===== src/rtl/load_store_unit.sv =====
// load_store_unit: turns the load/store request held in the EX/MEM register
// into a single-beat data-memory transaction and returns the load result to
// MEM/WB.
//
// Ports:
//   clk, rst_n                  clock, asynchronous active-low reset
//   ctrl_mem_read_exe_mem       load request (wins if write is also high)
//   ctrl_mem_write_exe_mem      store request
//   funct3_exe_mem              size/sign: 000 B, 001 H, 010 W, 100 BU, 101 HU
//   alu_out_exe_mem             byte address
//   w_data_exe_mem              store data
//   dmem_req/we/addr/wdata/be   memory request, held until dmem_ready
//   dmem_ready, dmem_rdata      memory completion and read data
//   r_data_mem_wb               aligned, extended load result (held)
//   load_valid_mem_wb           one-cycle pulse when a load completes
//   stall                       freeze upstream stages (combinational)
//   misalign_err, bus_err       one-cycle error pulses
//
// Build option: define LSU_TIMEOUT_EN to abandon a request after 16 REQ
// cycles without dmem_ready (bus_err pulse, zero load result). Without it the
// unit waits indefinitely and bus_err is tied low.
module load_store_unit #(
  parameter int AddrWidth = 10,
  parameter int DataWidth = 32
) (
  input  logic                 clk,
  input  logic                 rst_n,
  input  logic                 ctrl_mem_read_exe_mem,
  input  logic                 ctrl_mem_write_exe_mem,
  input  logic [2:0]           funct3_exe_mem,
  input  logic [DataWidth-1:0] alu_out_exe_mem,
  input  logic [DataWidth-1:0] w_data_exe_mem,
  output logic                 dmem_req,
  output logic                 dmem_we,
  output logic [AddrWidth-1:0] dmem_addr,
  output logic [DataWidth-1:0] dmem_wdata,
  output logic [3:0]           dmem_be,
  input  logic                 dmem_ready,
  input  logic [DataWidth-1:0] dmem_rdata,
  output logic [DataWidth-1:0] r_data_mem_wb,
  output logic                 load_valid_mem_wb,
  output logic                 stall,
  output logic                 misalign_err,
  output logic                 bus_err
);

  typedef enum logic {IDLE, REQ} state_t;

  state_t              state;
  logic                is_load_q;
  logic [2:0]          f3_q;
  logic [1:0]          off_q;

  logic                access;
  logic                is_load;
  logic                misaligned;
  logic                timeout;
  logic [1:0]          off;
  logic [3:0]          be_next;
  logic [DataWidth-1:0] wdata_next;
  logic [DataWidth-1:0] rd_shift;
  logic [DataWidth-1:0] load_ext;

  // Address bits above the data-memory window are intentionally ignored.
  logic unused_addr_bits;
  assign unused_addr_bits = ^alu_out_exe_mem[DataWidth-1:AddrWidth+2];

  assign off     = alu_out_exe_mem[1:0];
  assign access  = ctrl_mem_read_exe_mem | ctrl_mem_write_exe_mem;
  assign is_load = ctrl_mem_read_exe_mem;

  // Undefined funct3 encodings follow the word rules.
  always_comb begin
    misaligned = 1'b0;
    case (funct3_exe_mem)
      3'b000, 3'b100: misaligned = 1'b0;
      3'b001, 3'b101: misaligned = off[0];
      default:        misaligned = (off != 2'b00);
    endcase
  end

  always_comb begin
    be_next    = 4'b1111;
    wdata_next = w_data_exe_mem;
    if (!is_load) begin
      case (funct3_exe_mem)
        3'b000, 3'b100: begin
          be_next    = 4'b0001 << off;
          wdata_next = DataWidth'({4{w_data_exe_mem[7:0]}});
        end
        3'b001, 3'b101: begin
          be_next    = off[1] ? 4'b1100 : 4'b0011;
          wdata_next = DataWidth'({2{w_data_exe_mem[15:0]}});
        end
        default: begin
          be_next    = 4'b1111;
          wdata_next = w_data_exe_mem;
        end
      endcase
    end
  end

  // Aligned halfwords always have off_q[0]=0, so one byte-granular shift
  // serves both byte and halfword loads.
  always_comb begin
    rd_shift = dmem_rdata >> {off_q, 3'b000};
    load_ext = dmem_rdata;
    case (f3_q)
      3'b000:  load_ext = {{(DataWidth-8){rd_shift[7]}}, rd_shift[7:0]};
      3'b100:  load_ext = {{(DataWidth-8){1'b0}}, rd_shift[7:0]};
      3'b001:  load_ext = {{(DataWidth-16){rd_shift[15]}}, rd_shift[15:0]};
      3'b101:  load_ext = {{(DataWidth-16){1'b0}}, rd_shift[15:0]};
      default: load_ext = dmem_rdata;
    endcase
  end

`ifdef LSU_TIMEOUT_EN
  logic [3:0] tmo_cnt;
  logic       bus_err_q;
  assign timeout = (state == REQ) && !dmem_ready && (tmo_cnt == 4'hF);
  assign bus_err = bus_err_q;
`else
  assign timeout = 1'b0;
  assign bus_err = 1'b0;
`endif

  // The abandoning cycle releases the stall just like a completion, so the
  // upstream stage is not left frozen on a request that is no longer active.
  assign stall = (state == IDLE) ? (access && !misaligned)
                                 : !(dmem_ready || timeout);

  always_ff @(posedge clk or negedge rst_n) begin
    if (!rst_n) begin
      state             <= IDLE;
      dmem_req          <= 1'b0;
      dmem_we           <= 1'b0;
      dmem_addr         <= '0;
      dmem_wdata        <= '0;
      dmem_be           <= '0;
      r_data_mem_wb     <= '0;
      load_valid_mem_wb <= 1'b0;
      misalign_err      <= 1'b0;
      is_load_q         <= 1'b0;
      f3_q              <= '0;
      off_q             <= '0;
`ifdef LSU_TIMEOUT_EN
      tmo_cnt           <= '0;
      bus_err_q         <= 1'b0;
`endif
    end else begin
      load_valid_mem_wb <= 1'b0;
      misalign_err      <= 1'b0;
`ifdef LSU_TIMEOUT_EN
      bus_err_q         <= 1'b0;
`endif
      if (state == IDLE) begin
        if (access) begin
          if (misaligned) begin
            misalign_err <= 1'b1;
          end else begin
            state      <= REQ;
            dmem_req   <= 1'b1;
            dmem_we    <= !is_load;
            dmem_addr  <= alu_out_exe_mem[AddrWidth+1:2];
            dmem_be    <= be_next;
            dmem_wdata <= wdata_next;
            is_load_q  <= is_load;
            f3_q       <= funct3_exe_mem;
            off_q      <= off;
`ifdef LSU_TIMEOUT_EN
            tmo_cnt    <= '0;
`endif
          end
        end
      end else begin
        if (dmem_ready) begin
          state    <= IDLE;
          dmem_req <= 1'b0;
          dmem_we  <= 1'b0;
          if (is_load_q) begin
            r_data_mem_wb     <= load_ext;
            load_valid_mem_wb <= 1'b1;
          end
`ifdef LSU_TIMEOUT_EN
          tmo_cnt <= '0;
        end else if (timeout) begin
          state     <= IDLE;
          dmem_req  <= 1'b0;
          dmem_we   <= 1'b0;
          bus_err_q <= 1'b1;
          tmo_cnt   <= '0;
          if (is_load_q) begin
            r_data_mem_wb     <= '0;
            load_valid_mem_wb <= 1'b1;
          end
        end else begin
          tmo_cnt <= tmo_cnt + 4'd1;
`endif
        end
      end
    end
  end

endmodule


===== config.mk =====
export PLATFORM = ihp-sg13g2
export DESIGN_NAME = load_store_unit
export DESIGN_NICKNAME = d
export VERILOG_FILES = /design/src/rtl/load_store_unit.sv
export SDC_FILE = /design/constraint.sdc
export NUM_CORES = 1
export LEC_CHECK = 0
export CAP_MARGIN = 25
export CORE_ASPECT_RATIO = 0.75
export CORE_MARGIN = 25
export CORE_UTILIZATION = 62
export DETAILED_ROUTE_END_ITERATION = 7
export DONT_BUFFER_PORTS = 1
export PLACE_DENSITY_LB_ADDON = 0.05
export REMOVE_ABC_BUFFERS = 1
export SYNTH_ARGS = -nofsm -noshare
export SYNTH_HDL_FRONTEND = slang
export SYNTH_SLANG_ARGS = --single-unit
export TNS_END_PERCENT = 100

===== constraint.sdc =====
create_clock -name clk -period 1.4 [get_ports clk]
set_input_delay 0.21 -clock clk [delete_from_list [all_inputs] [get_ports clk]]
set_output_delay 0.21 -clock clk [all_outputs]
set_load 0.02 [all_outputs]

==> impl_metrics.ini, run 1 <==
[sta]
worst_hold_slack_ps = -11.7
final_min_period_over_clock_period_pct = 90.6
worst_pin_slew_ps = 427
timing.clock.skew_ps = 4.55
total_count_of_max_transition_violations_in_the_final_report = 0
fin_crit_ps = 1270
final_hold_viol_count = 9
setup-violations-final = 0
grt_setup_unrepaired = no
slew_headroom_pct = 83.0
final_critical_path_setup_slack_ps = 131
fanout_violations = 2
timing.fmax_ghz = 0.788

[setup_path]
worstReg2RegStart = off_q[0]$_DFFE_PN0P_
worstPathRequired_ps = 1620
ff2ff_setup_slack_ps = 130
timing.rr.end = r_data_mem_wb[1]$_DFFE_PN0P_
worstRegToRegCells = 5
cp_data_arrival_time_ps = 1490
timing.critical_path.fanout_max = 7
worst_setup_path_start_kind = register
timing_worst_setup_path_type = register to register
critical_path.startpoint = off_q[0]$_DFFE_PN0P_
endpoint_kind = register
crit_path_to = r_data_mem_wb[1]$_DFFE_PN0P_

[routing]
avgViaCountPerCell = 6.77
num_vias = 3299
routed_len_inst_um = 37.6
wl_metal2_mm = 9.11
drc = 0
postRouteAntennaNets = 0
metal3_wirelength_mm = 8.86
route.metal4.wl_um = 361
drtPass1Iterations = 4
detail_route.wirelength_mm = 18.3
drtIter0Drc = 212

[global_route]
initial_antenna_violation_count = 0
largest_net_degree_at_the_start_of_global_routing = 89
gr-total-overflow = 0
gr-usage-metal2_pct = 20.8
grt_util_metal4_pct = 0.0336
first_global_vias = 3458
global_route.peak_usage_layer = Metal2
grt_pass1_wl_mm = 26.4
groute.layer.metal3.usage_pct = 15.4
globalRouteTotalUtil_pct = 8.90

[final_layout]
final_layout_size_suffix_gt1_share_pct = 6.78
finish.instance_area_um2 = 9170
antenna_cells = 0
net_count_final = 586
layout_stage_area_growth_over_the_synthesis_result_pct = 13.1
fin_util_pct = 73.8

[floorplan]
io_pins = 188
floorplan.die_area_um2 = 27100
num_rows = 25
n_tap_cell = 0
fp.dieH_um = 149
initial_core_util_pct = 65.3
floorplan.die.width_um = 182
core_area_um2 = 12400

[run_status]
run_status = finished, violations left
failed_checks = negative hold slack, max-fanout violations

[place]
numPortBuffers = 0
post_dp_cell_area_um2 = 8160
dpl_worst_slack_ps = 84.0
gp_congestion = 0.586
detailedPlacementHpwl_mm = 14.0

[clocking]
worst_setup_hold_path_clk_slew_ps = 30
clkSinkCount = 89
cts-buffers-inserted = 17
htree_num_levels = 4
clock_latency_late_sink_ps = 340
ctsLongestPathBuffers = 2
tritoncts = done
ctsRootBufferMaster = buf_4

[power]
vdd_drop_max_mv = 9.41
power.static_leakage_nw = 279
powerDensity_nw_per_um2 = 913

[logic_synthesis]
synth_cell_types = 28
synth_sequential_area_ratio_pct = 53.8
yosysTopAreaCellShare_pct = 53.8
yosysTopAreaCell = dfrbpq_1
post_synth_instance_area_um2 = 8110
synth.area.top_cells = dfrbpq_1 (54%), mux2_1 (16%), a21oi_1 (4.1%)
syn_inst = 415
yosysWarningCount = 1
register_bit_total_from_synthesis = 89
synth_area_per_cell_um2 = 19.5

[hold_path]
worstHoldPathType = input port to asynchronous set/reset pin

[run]
maxCapViolations = 0
## kinds of logic (layout without fill, tap and decap cells)
logic type,after synthesis,after routing,share of synthesized area [%]
buffers and inverters,51,123,5.75
multiplexers,75,75,17.0
AND/OR/NAND/NOR,106,106,11.9
flip-flops,89,89,53.8
other,1,1,0.0895
AO/OA/AOI/OAI,93,93,11.4
## critical path: stages (launching register included)
cell and delay [ps]:
dfrbpq_1 230, buf_2 120, nor2b_1 320, a22oi_1 240, o21ai_1 130, mux2_1 110
## power by group
part / internal, W / switching [W] / total (W)
clock: 0.000877 / 0.000659 / 0.00154
combinational: 0.000755 / 0.000599 / 0.00135
sequential: 0.00458 / 0.000909 / 0.00549
## stage by stage
stage                     hold slack (ps)  std cells  power, W  TNS [ps]
after global placement                300        427   0.00678         0
after CTS                            1.04        472   0.00840         0
after floorplan                       292        379   0.00634   -108700
after detailed placement              299        427   0.00682         0
final                               -11.7        487   0.00838         0
after global routing                0.141        487   0.00875         0
## state kept, by name, summed over array words and instances (netlist names)
signal and count:
dmem_addr 10, dmem_be 4, dmem_req 1, dmem_wdata 32, dmem_we 1, f3_q 3
is_load_q 1, load_valid_mem_wb 1, misalign_err 1, off_q 2, r_data_mem_wb 32, state 1
## per-layer routing
layer,up-vias,part of all wire [%]
Metal1,1680,-
Metal2,1549,50
Metal3,70,48
Metal4,0,2.0
Metal5,-,0
## worst min path at each step
stage	slack (ps)	end	from	cells after the start
floorplan	290	dmem_we$_DFFE_PN0P_	ctrl_mem_read_exe_mem	1
global placement	300	dmem_we$_DFFE_PN0P_	ctrl_mem_read_exe_mem	1
detailed placement	300	dmem_we$_DFFE_PN0P_	ctrl_mem_read_exe_mem	1
CTS	1	dmem_wdata[9]$_DFFE_PN0P_	w_data_exe_mem[1]	2
global route	0.1	dmem_wdata[28]$_DFFE_PN0P_	rst_n	0
finish	-10	dmem_wdata[28]$_DFFE_PN0P_	rst_n	0
## layout by cell type, fill, tap and decap left out
cell type / instances
a21o_1: 2
a21oi_1: 37
a221oi_1: 8
a22oi_1: 17
buf_1: 38
buf_2: 5
buf_4: 3
buf_8: 20
dfrbpq_1: 89
dlygate4sd3_1: 35
inv_1: 21
inv_2: 1
mux2_1: 73
mux2_2: 1
mux4_1: 1
nand2_1: 28
nand2b_1: 1
nand3_1: 17
nand3b_1: 15
nand4_1: 1
nor2_1: 12
nor2b_1: 19
nor2b_2: 1
nor3_2: 1
nor4_2: 1
o21ai_1: 29
or2_1: 10
tielo: 1
## synth_stat cells, drive strengths merged
cell type and instances:
nor4 1, nand2b 1, a22oi 17, buf 36, nand3 17, nor3 1, or2 10, inv 15
mux4 1, a21oi 37, nand3b 15, a221oi 8, a21o 2, nand2 28, nor2b 20, nor2 12
o21ai 29, mux2 74, nand4 1, dfrbpq 89, tielo 1
## area by class of cell
cell class | count | area (um^2)
tie | 1 | 7.26
sequential | 89 | 4360
clock buffer | 17 | 392
multi-input combinational | 274 | 3280
inverter | 15 | 83.5
timing repair buffer | 84 | 1020
fill | 498 | 3260
clock inverter | 7 | 38.1
## what timing repair did
action	CTS	global route
hold buffers	21	14
hold endpoints to repair	22	27
endpoints found under the setup margin	0	9
setup buffers	0	1
gates resized for setup	0	2
No activity file was read; power rests on OpenSTA's default activity.
==> run 2, diff against run 1 <==
--- a/config.mk
+++ b/config.mk
@@ -11,7 +11,7 @@
 export CORE_UTILIZATION = 62
 export DETAILED_ROUTE_END_ITERATION = 7
 export DONT_BUFFER_PORTS = 1
-export PLACE_DENSITY_LB_ADDON = 0.05
+export PLACE_DENSITY = 0.91
 export REMOVE_ABC_BUFFERS = 1
 export SYNTH_ARGS = -nofsm -noshare
 export SYNTH_HDL_FRONTEND = slang
==> impl_metrics.ini, run 2 (synthesis results as in run 1) <==
[run_status]
run_status = finished, violations left
failed_checks = negative hold slack, max-fanout violations

[setup_path]
cp.buffers_inverters = 2
slowest_stage_cell_cp = dlygate4sd3_1
worstReg2RegStart = off_q[0]$_DFFE_PN0P_
timing_worst_setup_path_type = input port to output pin
worstPathRequired_ps = 1190
ff2ff_setup_slack_ps = 130
endpoint_kind = output pin
critical_path.startpoint = alu_out_exe_mem[0]
cp_data_arrival_time_ps = 1150
cp_slowest_stage_delay_ps = 390
worst_setup_path_start_kind = input port
critical-path-top-delay-family = buffers and inverters
crit_path_cell_trace = dlygate4sd3_1 -> nand2_1 -> nand4_1 -> buf_2 -> o21ai_1
timing.critical_path.fanout_max = 8

[routing]
wl_metal2_mm = 10.4
drtPass1Iterations = 4
detail_route.wirelength_mm = 19.0
drc = 0
metal3_wirelength_mm = 7.91
avgViaCountPerCell = 7.32
postRouteAntennaNets = 0
drtIter0Drc = 297
route.metal4.wl_um = 730
routed_len_inst_um = 40.0
num_vias = 3476

[clocking]
ctsLongestPathBuffers = 2
worst_setup_hold_path_clk_slew_ps = 30
ctsRootBufferMaster = buf_4
tritoncts = done
clkSinkCount = 89
clock_latency_late_sink_ps = 340
htree_num_levels = 4
cts-buffers-inserted = 17

[power]
vdd_drop_max_mv = 5.30
powerDensity_nw_per_um2 = 935
power.static_leakage_nw = 289

[final_layout]
layout_stage_area_growth_over_the_synthesis_result_pct = 10.1
nFillCells = 500
biggestRegsByFlops = dmem_wdata: 32 flops, r_data_mem_wb: 32 flops, dmem_addr: 10 flops
antenna_cells = 0
layout_common_cells = dfrbpq_1 (89), mux2_1 (73), buf_1 (41), a21oi_1 (37), o21ai_1 (29)
finish.instance_area_um2 = 8930
net_count_final = 574
non_filler_instance_count_after_layout = 475
final_layout_size_suffix_gt1_share_pct = 6.32
mostFrequentLayoutCell = dfrbpq_1

[place]
gp_congestion = 0.559
dp.cells = 426
detailedPlacementHpwl_mm = 14.4
numPortBuffers = 0
post_dp_cell_area_um2 = 8090

[sta]
total_count_of_max_transition_violations_in_the_final_report = 0
worst_hold_slack_ps = -11.2
setup_total_negative_slack_ps = 0
setup-violations-final = 0
fanout_violations = 1
final_hold_viol_count = 22
timing.fmax_ghz = 0.736
timing.clock.skew_ps = 7.11
grt_setup_unrepaired = no
worst_pin_slew_ps = 434
slew_headroom_pct = 82.7
final_min_period_over_clock_period_pct = 97.0
fin_crit_ps = 1360

[global_route]
groute.layer.metal3.usage_pct = 13.7
globalRouteTotalUtil_pct = 9.29
grt_pass1_wl_mm = 27.8
first_global_vias = 3464
largest_net_degree_at_the_start_of_global_routing = 90
global_route.peak_usage_layer = Metal2
grt_util_metal4_pct = 0.218
initial_antenna_violation_count = 0
gr-usage-metal2_pct = 24.6
gr-total-overflow = 0

[hold_path]
worstHoldPathType = input port to asynchronous set/reset pin

[floorplan]
fp.dieH_um = 149
initial_core_util_pct = 65.3
floorplan.die_area_um2 = 27100
io_pins = 188
core_area_um2 = 12400
n_tap_cell = 0
num_rows = 25
floorplan.die.width_um = 182

[run]
maxCapViolations = 0
[run 2: cell count changes in the layout (fill, tap and decap cells not counted), sizes merged]
cell	change
buf	-1
dlygate4sd3	-11
[run 2: where the power goes]
part / internal [W] / switching, W / total [W]
Combinational: 0.000710 / 0.000613 / 0.00132
Sequential: 0.00458 / 0.000937 / 0.00552
Clock: 0.000876 / 0.000636 / 0.00151
Total: 0.00616 / 0.00219 / 0.00835
[run 2: worst paths after layout]
check                                           endpoint  depth (start not counted)
hold reg to reg                      f3_q[2]$_DFFE_PN0P_                          1
setup reg to reg           r_data_mem_wb[12]$_DFFE_PN0P_                          6
max in group asynchronous  r_data_mem_wb[22]$_DFFE_PN0P_                          1
min in group clk                  misalign_err$_DFF_PN0_                          2
hold / removal             r_data_mem_wb[23]$_DFFE_PN0P_                          0
setup / recovery                                   stall                          5
[run 2: final cells by class]
class,instances,area [um^2],share of cell area (%)
Tie cell,1,7.26,0.0813
Clock inverter,7,38.1,0.427
Clock buffer,17,392,4.39
Sequential cell,89,4360,48.8
Inverter,15,83.5,0.935
Multi-Input combinational cell,274,3280,36.7
Timing Repair Buffer,72,767,8.60
[run 2: repair_timing]
action	4_1_cts	5_1_grt
setup endpoints to repair	1	2
setup buffers	1	0
resized for setup	0	2
endpoints found under the hold margin	18	9
hold buffers	16	8
cloned	0	0
[run 2: per-stage QoR]
step	hold slack [ps]	setup WS, ps	utilization [%]	power (W)
after floorplan	292	-2130	-	0.00634
after global placement	295	151	65.1	0.00672
after detailed placement	308	21.1	65.1	0.00682
after CTS	0.466	28.8	70.7	0.00835
after global routing	3.66	12.0	71.8	0.00869
final	-11.2	41.6	71.8	0.00835
[run 2: per-layer routing]
| metal | vias to the layer above | part of all wire, % |
|---|---|---|
| Metal5 | - | 0 |
| Metal4 | 0 | 3.8 |
| Metal3 | 137 | 42 |
| Metal2 | 1688 | 55 |
| Metal1 | 1651 | - |
==> run 3, diff against run 2 <==
--- a/config.mk
+++ b/config.mk
@@ -6,7 +6,6 @@
 export NUM_CORES = 1
 export LEC_CHECK = 0
 export CAP_MARGIN = 25
-export CORE_ASPECT_RATIO = 0.75
 export CORE_MARGIN = 25
 export CORE_UTILIZATION = 62
 export DETAILED_ROUTE_END_ITERATION = 7
==> impl_metrics.ini, run 3 (synthesis results as in run 1) <==
[run_status]
run_status = finished, violations left
failed_checks = negative hold slack, max-fanout violations

[final_layout]
layout_stage_area_growth_over_the_synthesis_result_pct = 12.4
final_layout_size_suffix_gt1_share_pct = 7.26
layout_common_cells = dfrbpq_1 (89), mux2_1 (73), a21oi_1 (37), dlygate4sd3_1 (35), buf_1 (32)
finish.instance_area_um2 = 9120
antenna_cells = 0
nFillCells = 474
mostFrequentLayoutCell = dfrbpq_1
biggestRegsByFlops = dmem_wdata: 32 flops, r_data_mem_wb: 32 flops, dmem_addr: 10 flops
net_count_final = 581

[floorplan]
core_area_um2 = 12500
floorplan.die.width_um = 164
n_tap_cell = 0
floorplan.die_area_um2 = 27000
fp.dieH_um = 164
io_pins = 188
num_rows = 29
initial_core_util_pct = 65.0

[setup_path]
worstRegToRegCells = 5
endpoint_kind = register
cp_data_arrival_time_ps = 1530
worstPathRequired_ps = 1620
worst_setup_path_start_kind = register
timing_worst_setup_path_type = register to register
timing.critical_path.fanout_max = 8

[clocking]
clkSinkCount = 89
cts-buffers-inserted = 17
tritoncts = done
ctsLongestPathBuffers = 2
htree_num_levels = 4
ctsRootBufferMaster = buf_4
worst_setup_hold_path_clk_slew_ps = 40
clock_latency_late_sink_ps = 330

[sta]
worst_hold_slack_ps = -9.93
setup_total_negative_slack_ps = 0
fin_crit_ps = 1320
worst_pin_slew_ps = 419
final_min_period_over_clock_period_pct = 94.1
timing.fmax_ghz = 0.759
final_hold_viol_count = 20
grt_setup_unrepaired = no
total_count_of_max_transition_violations_in_the_final_report = 0
timing.clock.skew_ps = 3.28
fanout_violations = 2
slew_headroom_pct = 83.3
setup-violations-final = 0

[routing]
drtPass1Iterations = 4
num_vias = 3404
postRouteAntennaNets = 0
metal3_wirelength_mm = 8.91
drtIter0Drc = 358
routed_len_inst_um = 38.8
drc = 0
avgViaCountPerCell = 7.06
route.metal4.wl_um = 568
wl_metal2_mm = 9.23
detail_route.wirelength_mm = 18.7

[place]
numPortBuffers = 0
detailedPlacementHpwl_mm = 14.4
post_dp_cell_area_um2 = 8100
gp_congestion = 0.618

[global_route]
largest_net_degree_at_the_start_of_global_routing = 89
globalRouteTotalUtil_pct = 8.94
initial_antenna_violation_count = 0
first_global_vias = 3265
gr-total-overflow = 0
grt_pass1_wl_mm = 26.1

[hold_path]
worstHoldPathType = input port to asynchronous set/reset pin

[power]
powerDensity_nw_per_um2 = 915
power.static_leakage_nw = 290
vdd_drop_max_mv = 7.61

[run]
maxCapViolations = 0
run 3: cell count changes in the layout (fill, tap and decap cells not counted), sizes merged:
cell,change
dlygate4sd3,+11
buf,-4
run 3: where the power goes:
group,switching (W),internal [W]
sequential,0.000940,0.00458
clock,0.000622,0.000876
combinational,0.000590,0.000736
total,0.00215,0.00619
run 3: layout make-up:
| cell class | instances | area [um^2] | area share [%] |
|---|---|---|---|
| repair buffers | 79 | 956 | 10.5 |
| inverters | 15 | 85.3 | 0.936 |
| clock inverters | 7 | 38.1 | 0.418 |
| flip-flops and latches | 89 | 4360 | 47.8 |
| clock buffers | 17 | 392 | 4.30 |
| multi-input cells | 274 | 3280 | 35.9 |
| tie cells | 1 | 7.26 | 0.0796 |
run 3: final timing paths:
kind,start,end,slack (ps)
max reg2reg,off_q[0]$_DFFE_PN0P_,r_data_mem_wb[0]$_DFFE_PN0P_,80
max in group asynchronous,rst_n,dmem_wdata[22]$_DFFE_PN0P_,750
min reg2reg,f3_q[2]$_DFFE_PN0P_,f3_q[2]$_DFFE_PN0P_,330
min in group clk,funct3_exe_mem[1],misalign_err$_DFF_PN0_,20
max,off_q[0]$_DFFE_PN0P_,r_data_mem_wb[0]$_DFFE_PN0P_,80
min,rst_n,dmem_wdata[29]$_DFFE_PN0P_,-10
run 3: worst max-delay path, cell delays in order, from the launching register on:
cell      delay [ps]
dfrbpq_1         230
buf_1            190
nor2b_1          330
a22oi_1          190
o21ai_1          140
mux2_1           110
run 3: stage by stage:
| step | util, % | cells | total power (W) | setup WS, ps | hold slack [ps] |
|---|---|---|---|---|---|
| after floorplan | - | 379 | 0.00634 | -2130 | 292 |
| final | 73.1 | 482 | 0.00834 | 82.9 | -9.93 |
| after CTS | 71.3 | 468 | 0.00836 | 27.6 | 0.773 |
| after global routing | 73.1 | 482 | 0.00868 | 17.6 | 0.507 |
| after detailed placement | 65.0 | 422 | 0.00682 | 111 | 305 |
| after global placement | 65.0 | 422 | 0.00672 | 165 | 298 |
run 3: repair_timing:
action | CTS | global route
endpoints found under the setup margin | 0 | 1
setup buffers | 0 | 1
gates resized for setup | 0 | 2
endpoints found under the hold margin | 23 | 23
hold buffers | 22 | 13
run 3: metal layers:
layer / up-vias / track usage, % / share of wire, %
Metal5: - / 0 / 0.064
Metal4: 2 / 0 / 3.0
Metal3: 102 / 14.8 / 48
Metal2: 1631 / 21.7 / 49
Metal1: 1669 / - / -
